===== src/rtl/pipeline_hazard_ctrl_pkg.sv =====
// ----------------------------------------------------------------------------
// pipeline_hazard_ctrl_pkg
// Shared definitions for the pipeline hazard controller:
//   - hz_state_t : sequencer state (RUN / MEMWAIT / FLUSH)
//   - OP_*       : opcode constants of the five-stage core
//   - uses_rt()  : true when an opcode actually reads its rt operand, so
//                  hazard detection and forwarding logic agree on it
// ----------------------------------------------------------------------------
package pipeline_hazard_ctrl_pkg;

    typedef enum logic [1:0] {
        ST_RUN     = 2'd0,
        ST_MEMWAIT = 2'd1,
        ST_FLUSH   = 2'd2
    } hz_state_t;

    localparam logic [5:0] OP_RTYPE = 6'h00;
    localparam logic [5:0] OP_JAL   = 6'h02;
    localparam logic [5:0] OP_BEQ   = 6'h04;
    localparam logic [5:0] OP_BNE   = 6'h05;
    localparam logic [5:0] OP_BLT   = 6'h06;
    localparam logic [5:0] OP_BLE   = 6'h07;
    localparam logic [5:0] OP_ALUI  = 6'h08;
    localparam logic [5:0] OP_LW    = 6'h23;
    localparam logic [5:0] OP_SW    = 6'h2B;

    // ALU-immediate and load forms carry a destination in the rt field,
    // so only these opcodes genuinely read rt as a source.
    function automatic logic uses_rt(input logic [5:0] op);
        return (op == OP_RTYPE) || (op == OP_BEQ) || (op == OP_BLT) ||
               (op == OP_BLE)   || (op == OP_BNE) || (op == OP_SW);
    endfunction

endpackage


===== src/rtl/hz_wait_timer.sv =====
// ----------------------------------------------------------------------------
// hz_wait_timer
// Loadable down-counter shared by the flush sequencer and the memory-wait
// timeout. Saturates at zero.
// Ports:
//   clk, rst_n  : clock, asynchronous active-low reset (count -> 0)
//   load        : load load_value (has priority over dec)
//   load_value  : value to load
//   dec         : decrement by one when non-zero
//   zero        : count == 0
//   last        : count == 1 (the next decrement reaches zero)
// ----------------------------------------------------------------------------
module hz_wait_timer #(
    parameter int WIDTH = 4
) (
    input  logic             clk,
    input  logic             rst_n,
    input  logic             load,
    input  logic [WIDTH-1:0] load_value,
    input  logic             dec,
    output logic             zero,
    output logic             last
);

    logic [WIDTH-1:0] count;

    always_ff @(posedge clk or negedge rst_n) begin
        if (!rst_n) begin
            count <= '0;
        end else if (load) begin
            count <= load_value;
        end else if (dec && (count != '0)) begin
            count <= count - WIDTH'(1);
        end
    end

    assign zero = (count == '0);
    assign last = (count == WIDTH'(1));

endmodule


===== src/rtl/pipeline_hazard_ctrl.sv =====
// ----------------------------------------------------------------------------
// pipeline_hazard_ctrl
// Central stall/flush sequencer of the five-stage core. Detects load-use
// hazards, holds the pipe during data-memory waits and flushes the front end
// on taken branches / JAL, redirecting fetch.
// Ports:
//   i_clk, i_reset_n              : clock, asynchronous active-low reset
//   decode_op/rs/rt               : instruction leaving decode
//   ex_valid/ex_is_load/ex_rd     : instruction in execute
//   br_redirect, br_target        : branch resolution from execute
//   mem_req, mem_ready            : data-memory handshake
//   rr_stall, rr_flush            : register-read stall / flush
//   ex_stall, ex_bubble           : freeze execute+memory / bubble execute
//   fetch_redirect(_pc)           : one-cycle fetch redirect and its target
//   mem_timeout                   : sticky memory-wait timeout flag
//   perf_stall_cycles/flush_events: performance counters
// Parameters: FLUSH_CYCLES (1..15), MEM_TIMEOUT (1..1023).
// Optional feature macro: HAZARD_PERF_CNT_EN enables the performance
// counters; without it both counter outputs are tied to zero.
// ----------------------------------------------------------------------------
module pipeline_hazard_ctrl
    import pipeline_hazard_ctrl_pkg::*;
#(
    parameter int FLUSH_CYCLES = 2,
    parameter int MEM_TIMEOUT  = 255
) (
    input  logic        i_clk,
    input  logic        i_reset_n,
    input  logic [5:0]  decode_op,
    input  logic [3:0]  decode_rs,
    input  logic [3:0]  decode_rt,
    input  logic        ex_valid,
    input  logic        ex_is_load,
    input  logic [3:0]  ex_rd,
    input  logic        br_redirect,
    input  logic [31:0] br_target,
    input  logic        mem_req,
    input  logic        mem_ready,
    output logic        rr_stall,
    output logic        rr_flush,
    output logic        ex_stall,
    output logic        ex_bubble,
    output logic        fetch_redirect,
    output logic [31:0] fetch_redirect_pc,
    output logic        mem_timeout,
    output logic [31:0] perf_stall_cycles,
    output logic [31:0] perf_flush_events
);

    // A redirect issued straight from RUN/FLUSH already spends one flush
    // cycle in that same cycle; one deferred from MEMWAIT spends all of them
    // inside FLUSH.
    localparam logic [3:0] FLUSH_RELOAD = 4'(FLUSH_CYCLES - 1);
    localparam logic [3:0] FLUSH_FULL   = 4'(FLUSH_CYCLES);
    localparam logic [9:0] MEM_LIMIT    = 10'(MEM_TIMEOUT);

    hz_state_t   state;
    hz_state_t   next_state;
    logic        pending;
    logic [31:0] target_q;

    logic        load_use;
    logic        rs_used;
    logic        rt_used;
    logic        direct_redirect;
    logic        latch_redirect;
    logic        clear_pending;
    logic        flush_load;
    logic [3:0]  flush_load_value;
    logic        flush_dec;
    logic        flush_zero;
    logic        flush_last;
    logic        mem_load;
    logic        mem_dec;
    logic        mem_zero;
    logic        mem_last;

    assign rs_used  = (decode_rs != 4'd0);
    assign rt_used  = (decode_rt != 4'd0) && uses_rt(decode_op);
    assign load_use = ex_valid && ex_is_load && (ex_rd != 4'd0) &&
                      ((rs_used && (ex_rd == decode_rs)) ||
                       (rt_used && (ex_rd == decode_rt)));

    hz_wait_timer #(.WIDTH(4)) u_flush_timer (
        .clk        (i_clk),
        .rst_n      (i_reset_n),
        .load       (flush_load),
        .load_value (flush_load_value),
        .dec        (flush_dec),
        .zero       (flush_zero),
        .last       (flush_last)
    );

    hz_wait_timer #(.WIDTH(10)) u_mem_timer (
        .clk        (i_clk),
        .rst_n      (i_reset_n),
        .load       (mem_load),
        .load_value (MEM_LIMIT),
        .dec        (mem_dec),
        .zero       (mem_zero),
        .last       (mem_last)
    );

    // Control outputs and next-state decisions. Load-use is only examined in
    // the final RUN branch, which is never reached while rr_flush is high.
    always_comb begin
        rr_stall         = 1'b0;
        rr_flush         = 1'b0;
        ex_stall         = 1'b0;
        ex_bubble        = 1'b0;
        fetch_redirect   = 1'b0;
        direct_redirect  = 1'b0;
        latch_redirect   = 1'b0;
        clear_pending    = 1'b0;
        flush_load       = 1'b0;
        flush_load_value = FLUSH_RELOAD;
        flush_dec        = 1'b0;
        mem_load         = 1'b0;
        mem_dec          = 1'b0;
        next_state       = state;
        unique case (state)
            ST_RUN: begin
                if (mem_req && !mem_ready) begin
                    rr_stall       = 1'b1;
                    ex_stall       = 1'b1;
                    mem_load       = 1'b1;
                    // A redirect coinciding with the stall is deferred, not lost.
                    latch_redirect = br_redirect;
                    next_state     = ST_MEMWAIT;
                end else if (br_redirect) begin
                    fetch_redirect  = 1'b1;
                    direct_redirect = 1'b1;
                    rr_flush        = 1'b1;
                    if (FLUSH_CYCLES > 1) begin
                        flush_load = 1'b1;
                        next_state = ST_FLUSH;
                    end
                end else if (load_use) begin
                    rr_stall  = 1'b1;
                    ex_bubble = 1'b1;
                end
            end
            ST_MEMWAIT: begin
                rr_stall       = 1'b1;
                ex_stall       = 1'b1;
                mem_dec        = 1'b1;
                latch_redirect = br_redirect;
                if (mem_ready) begin
                    if (pending || br_redirect) begin
                        flush_load       = 1'b1;
                        flush_load_value = FLUSH_FULL;
                        next_state       = ST_FLUSH;
                    end else begin
                        next_state = ST_RUN;
                    end
                end
            end
            ST_FLUSH: begin
                rr_flush  = 1'b1;
                ex_bubble = 1'b1;
                if (br_redirect) begin
                    // A newer redirect supersedes any deferred one.
                    fetch_redirect  = 1'b1;
                    direct_redirect = 1'b1;
                    clear_pending   = 1'b1;
                    if (FLUSH_CYCLES > 1) begin
                        flush_load = 1'b1;
                    end else begin
                        next_state = ST_RUN;
                    end
                end else begin
                    if (pending) begin
                        fetch_redirect = 1'b1;
                        clear_pending  = 1'b1;
                    end
                    flush_dec = 1'b1;
                    if (flush_last || flush_zero) begin
                        next_state = ST_RUN;
                    end
                end
            end
            default: next_state = ST_RUN;
        endcase
    end

    // The target register tracks the latest redirect; a direct redirect
    // presents br_target combinationally in its own cycle.
    assign fetch_redirect_pc = direct_redirect ? br_target : target_q;

    always_ff @(posedge i_clk or negedge i_reset_n) begin
        if (!i_reset_n) begin
            state       <= ST_RUN;
            pending     <= 1'b0;
            target_q    <= '0;
            mem_timeout <= 1'b0;
        end else begin
            state <= next_state;
            if (latch_redirect) begin
                pending  <= 1'b1;
                target_q <= br_target;
            end else begin
                if (clear_pending) begin
                    pending <= 1'b0;
                end
                if (direct_redirect) begin
                    target_q <= br_target;
                end
            end
            if ((state == ST_MEMWAIT) && (mem_last || mem_zero)) begin
                mem_timeout <= 1'b1;
            end
        end
    end

`ifdef HAZARD_PERF_CNT_EN
    logic [31:0] stall_count;
    logic [31:0] flush_count;

    always_ff @(posedge i_clk or negedge i_reset_n) begin
        if (!i_reset_n) begin
            stall_count <= '0;
            flush_count <= '0;
        end else begin
            if (rr_stall) begin
                stall_count <= stall_count + 32'd1;
            end
            if (fetch_redirect) begin
                flush_count <= flush_count + 32'd1;
            end
        end
    end

    assign perf_stall_cycles = stall_count;
    assign perf_flush_events = flush_count;
`else
    assign perf_stall_cycles = '0;
    assign perf_flush_events = '0;
`endif

endmodule


===== config.mk =====
export PLATFORM = ihp-sg13g2
export DESIGN_NAME = pipeline_hazard_ctrl
export DESIGN_NICKNAME = d
export VERILOG_FILES = /design/src/rtl/pipeline_hazard_ctrl_pkg.sv /design/src/rtl/hz_wait_timer.sv /design/src/rtl/pipeline_hazard_ctrl.sv
export SDC_FILE = /design/constraint.sdc
export NUM_CORES = 1
export LEC_CHECK = 0
export BUFFER_PORTS_ARGS = -buffer_cell sg13g2_buf_1
export CAP_MARGIN = 20
export CORE_MARGIN = 20
export CORE_UTILIZATION = 49
export DETAILED_ROUTE_END_ITERATION = 16
export GPL_ROUTABILITY_DRIVEN = 0
export GPL_TIMING_DRIVEN = 0
export PLACE_DENSITY = 0.94
export SETUP_SLACK_MARGIN = 0.1
export SLEW_MARGIN = 10
export SYNTH_ARGS = -nofsm -noshare
export SYNTH_HDL_FRONTEND = slang
export SYNTH_SLANG_ARGS = --single-unit

===== constraint.sdc =====
create_clock -name i_clk -period 1.19 [get_ports i_clk]
set_input_delay 0 -clock i_clk [delete_from_list [all_inputs] [get_ports i_clk]]
set_output_delay 0 -clock i_clk [all_outputs]
set_load 0.03 [all_outputs]

# After elaboration in Yosys (flattened, before gate mapping)
# Cells that the tools add are included.
# totals
ff_bits,50
# classes
addsub,2
n_eq_ne,15
n_mux,43
n_reduce_logical,33
# ops
cell,n
$mux 32,2
$eq 6x3->1 const B,4
$mux 10,2
$mux 1,19
$mux 2,9
$reduce_bool 4->1,4
$pmux 1 s2,7
$eq 10x1->1 const B,1
$logic_and 1x1->1,10
$logic_not 10->1,1
$reduce_bool 10->1,1
$sub 10x1->10 const B,1
$logic_or 1x1->1,9
$eq 4x4->1,2
$mux 4,2
$eq 6x6->1 const B,1
$logic_not 6->1,1
$ne 2x2->1 const B,3
$pmux 2 s3,1
$reduce_bool 2->1,3
$eq 4x1->1 const B,1
$logic_not 4->1,1
$reduce_and 4->1,1
$sub 4x1->4 const B,1
other kinds (6),6

# Depth between registers and ports, before layout
# logic_depth
depth_word,14
mapped_depth,7

# Cells and area by module
# Synthesis repeated with hierarchy kept, for this count alone.
# hier_totals
hier_cells,336
hier_area_um2,5686.1
# modules_own_cells
mod,n_inst,cells_per_inst,area_each_um2,seq_area_each_um2
pipeline_hazard_ctrl,1,235,4160.4,1763.6
hz_wait_timer (u_mem_timer),1,73,1099.4,489.9
hz_wait_timer (u_flush_timer),1,28,426.3,196.0

# Worst setup path before layout
# No wires, ideal clock.
# synth_path
path_kind,register -> register
startpoint,register state[0]
endpoint,register u_flush_timer.count[2]
arrival_ns,0.855
required_time_ns,1.073
setup_slack_ns,0.218
path_stages_with_launch,7
path_cell_list,dfrbpq_1 buf_16 nand2b_2 nor3_2 nor2b_2 mux2_1 and2_1
# synth_between
elab_chain_len,4
elab_cells_between_ends,8
classes_between,2 x eq/ne; 3 x mux; 3 x reduce/logical
# synth_rtl
element,line,rtl
from (decl),pipeline_hazard_ctrl.sv:57,hz_state_t state;
from (signal assigned),pipeline_hazard_ctrl.sv:197,state <= next_state;
$eq 2x2->1,pipeline_hazard_ctrl.sv:121,unique case (state)
$mux 1,pipeline_hazard_ctrl.sv:121,
$logic_and 1x1->1,hz_wait_timer.sv:32,end else if (dec && (count != '0)) begin
$reduce_bool 2->1 (no source line),--,
to (signal assigned),hz_wait_timer.sv:31,count <= load_value;
to (signal assigned),hz_wait_timer.sv:33,count <= count - WIDTH'(1);
to (decl),hz_wait_timer.sv:25,logic [WIDTH-1:0] count;
# Several ways; a longest one is shown, not always the timed one.
# A chain may end at the register's enable or synchronous reset.

# Worst setup path in the final report
# layout_path
startpoint,register state[1]
endpoint,register u_flush_timer.count[1]
# Same word-level chain as after synthesis.

==> results.cfg <==
[clock_network]
clock_path_buffers = 2
root_buffer = buf_4
cts_tree = done
clock_latency_ps = 230
clkTransAtPathRegs_ps = 60
htreeDepth = 3
numCtsBuffers = 9
cts_sinks = 50

[timing]
layout_setup_ws_ps = -140
drv_fanout = 0
worst_pin_slew_ps = 268
timing.final.crit_share = 1.12
max_freq_ghz = 0.752
slew_headroom = 0.893
hold_violations = 0
rsz0062_at_grt = yes
setup_viol = 74
fin_worst_skew_ps = 8.30
layout_min_cycle_time_ps = 1330
drv_slew = 0

[yosys]
synth_cells = 309
synth_top_area_frac = 0.448
synth_top_cell_by_area = dfrbpq_1
yosysMostFrequentCell = mux2_1
synth.area.top_cells = dfrbpq_1, mux2_1, buf_1
yosysSeqAreaShare = 0.448
syn_area_um2 = 5470
avgSynthCellArea_um2 = 17.7
ys_seq_elements = 50
netlist-cell-type-count = 32
yosysWarnings = 1
synthTopCellsByCount = mux2_1, buf_1, dfrbpq_1
synthFlopType = dfrbpq_1

[routing]
viasPerCell = 5.56
wire_per_inst_um = 31.1
wl_um = 18000
metal3_length_um = 6880
drt_iter0_markers = 249
vias = 3207
wl_metal4_um = 1180
wl_metal2_um = 9890
drtAntennaViolNets = 0
first_pass_iters = 4
drc_errors = 0

[worst_setup_path]
rrSetupSlack_ps = -140
r2r_start = state[1]$_DFFE_PN0P_
worstPathArrival_ps = 1450
end_kind = flip-flop
r2r-end = u_flush_timer.count[1]$_DFFE_PN0P_
required_ps = 1310
reg2reg_depth = 11
cp_max_fo = 6
critPathKind = reg2reg
start_kind = flip-flop

[floorplan]
start_util = 0.510
coreArea_um2 = 10700
rows = 27
n_tap_cell = 0
die-area_um2 = 21200
die_w_um = 146
ios = 159
die_y_um = 146

[layout]
fin_cells = 577
drive_gt1_frac = 0.182
insertedDiodeCount = 0
fin_area_um2 = 8860
num-nets-final = 630
syn2layout_area_growth_pct = 61.9

[hold_path]
hp-start = mem_req
hold_class = in2reg
min_delay_path_depth = 4
min_to = state[1]$_DFFE_PN0P_

[grt]
global_route.peak_usage_layer = Metal2
grt_antenna_before_repair = 0
grt_max_degree = 9
grt_pass1_vias = 3065
globalRouteTotalUtil = 0.0981
grt_pass1_wl_um = 23200
grt_overflow = 0
use_metal4 = 0.00476
grt.metal2_usage = 0.267
grt.metal3_usage = 0.138

[flow_run]
maxCapViolCount = 0

[placement]
place_ws_ps = -267
portBuffers = 93
dp_cells = 483
place_area_um2 = 6740
hpwl_um = 10400

[outcome]
status = complete, but fails checks
violations = negative setup slack

[power]
peakVddDrop_v = 0.0117
power_leakage_nw = 219
p_per_area_nw_per_um2 = 733
report_power, final:
| part | internal (mW) | total [mW] | switching [mW] |
|---|---|---|---|
| clock network | 0.295 | 0.714 | 0.419 |
| logic | 1.72 | 3.02 | 1.30 |
| registers | 2.61 | 2.76 | 0.156 |
| total | 4.62 | 6.50 | 1.88 |
worst max path at each step:
stage                                                     to                  from  slack, ps  cells after the start
final                     u_flush_timer.count[1]$_DFFE_PN0P_  state[1]$_DFFE_PN0P_       -140                     11
after global routing      u_flush_timer.count[1]$_DFFE_PN0P_  state[1]$_DFFE_PN0P_       -180                     11
after CTS                              fetch_redirect_pc[11]  state[1]$_DFFE_PN0P_        -60                      9
after detailed placement               fetch_redirect_pc[11]  state[1]$_DFFE_PN0P_       -270                      9
after global placement      u_mem_timer.count[3]$_DFFE_PN0P_             i_reset_n       -260                      1
after floorplan           u_flush_timer.count[2]$_DFFE_PN0P_  state[0]$_DFFE_PN0P_        220                      6
routing by layer:
| layer | share of wire | up-vias |
|---|---|---|
| Metal5 | 0 | - |
| Metal4 | 0.066 | 0 |
| Metal3 | 0.38 | 167 |
| Metal2 | 0.55 | 1531 |
| Metal1 | - | 1509 |
critical path: stages, from the launching register on:
cell and delay [ps]:
dfrbpq_2 210, buf_16 80, buf_16 70, buf_16 60, buf_16 70, buf_16 60
nand2b_2 50, nor3_2 130, buf_1 110, mux2_1 160, o21ai_1 150, inv_1 70
area by class of cell:
type / count / area (um^2)
sequential: 50 / 2450
multi-input combinational: 171 / 2310
fill: 358 / 1870
timing repair buffer: 190 / 2590
inverter: 12 / 79.8
clock inverter: 6 / 32.7
clock buffer: 9 / 131
tie: 64 / 464
buffer: 75 / 802
repair_timing:
item / CTS / global route
resized for setup: 127 / 36
setup buffers: 28 / 18
cloned: 0 / 0
pin swaps: 14 / 14
setup endpoints to repair: 75 / 82
hold buffers: 33 / 0
hold endpoints to repair: 33 / 0
cell families after synthesis:
family	count (synthesis)	synth area share
buf+inv	87	0.139
simple gates	67	0.119
mux	66	0.219
flops	50	0.448
compound gates	30	0.0537
xor+xnor	8	0.0212
other cells	1	0.00133
cells in the final DEF (no fill, tap or decap), types with 6 or more instances in the layout:
| master | Yosys | layout |
|---|---|---|
| buf_4 | 0 | 28 |
| nor3_1 | 6 | 6 |
| buf_8 | 4 | 27 |
| xor2_1 | 8 | 8 |
| buf_2 | 4 | 12 |
| nand3_1 | 8 | 8 |
| nor2_1 | 11 | 9 |
| inv_1 | 12 | 16 |
| o21ai_1 | 18 | 18 |
| nand2_1 | 13 | 10 |
| dfrbpq_1 | 50 | 48 |
| tielo | 1 | 64 |
| mux2_1 | 66 | 66 |
| buf_1 | 65 | 159 |
| a21oi_1 | 7 | 6 |
| dlygate4sd3_1 | 0 | 33 |
| buf_16 | 2 | 15 |
metrics by stage:
step           hold slack [ps]  setup TNS, ps  utilization  power [mW]
2_1_floorplan             81.3              0            -        4.05
6_report                  92.3          -3150        0.826        6.50
4_1_cts                   48.7          -1200        0.782        5.94
3_5_place_dp               205          -8700        0.628        4.49
3_3_place_gp               202         -12700        0.616        4.40
5_1_grt                   96.0          -7360        0.826        6.70
registers in the layout, indices dropped and copies added (netlist names):
name and cells:
mem_timeout 1, target_q 32, u_flush_timer.count 4, u_mem_timer.count 10
pending 1, state 2
(Power assumes the default switching activity.)
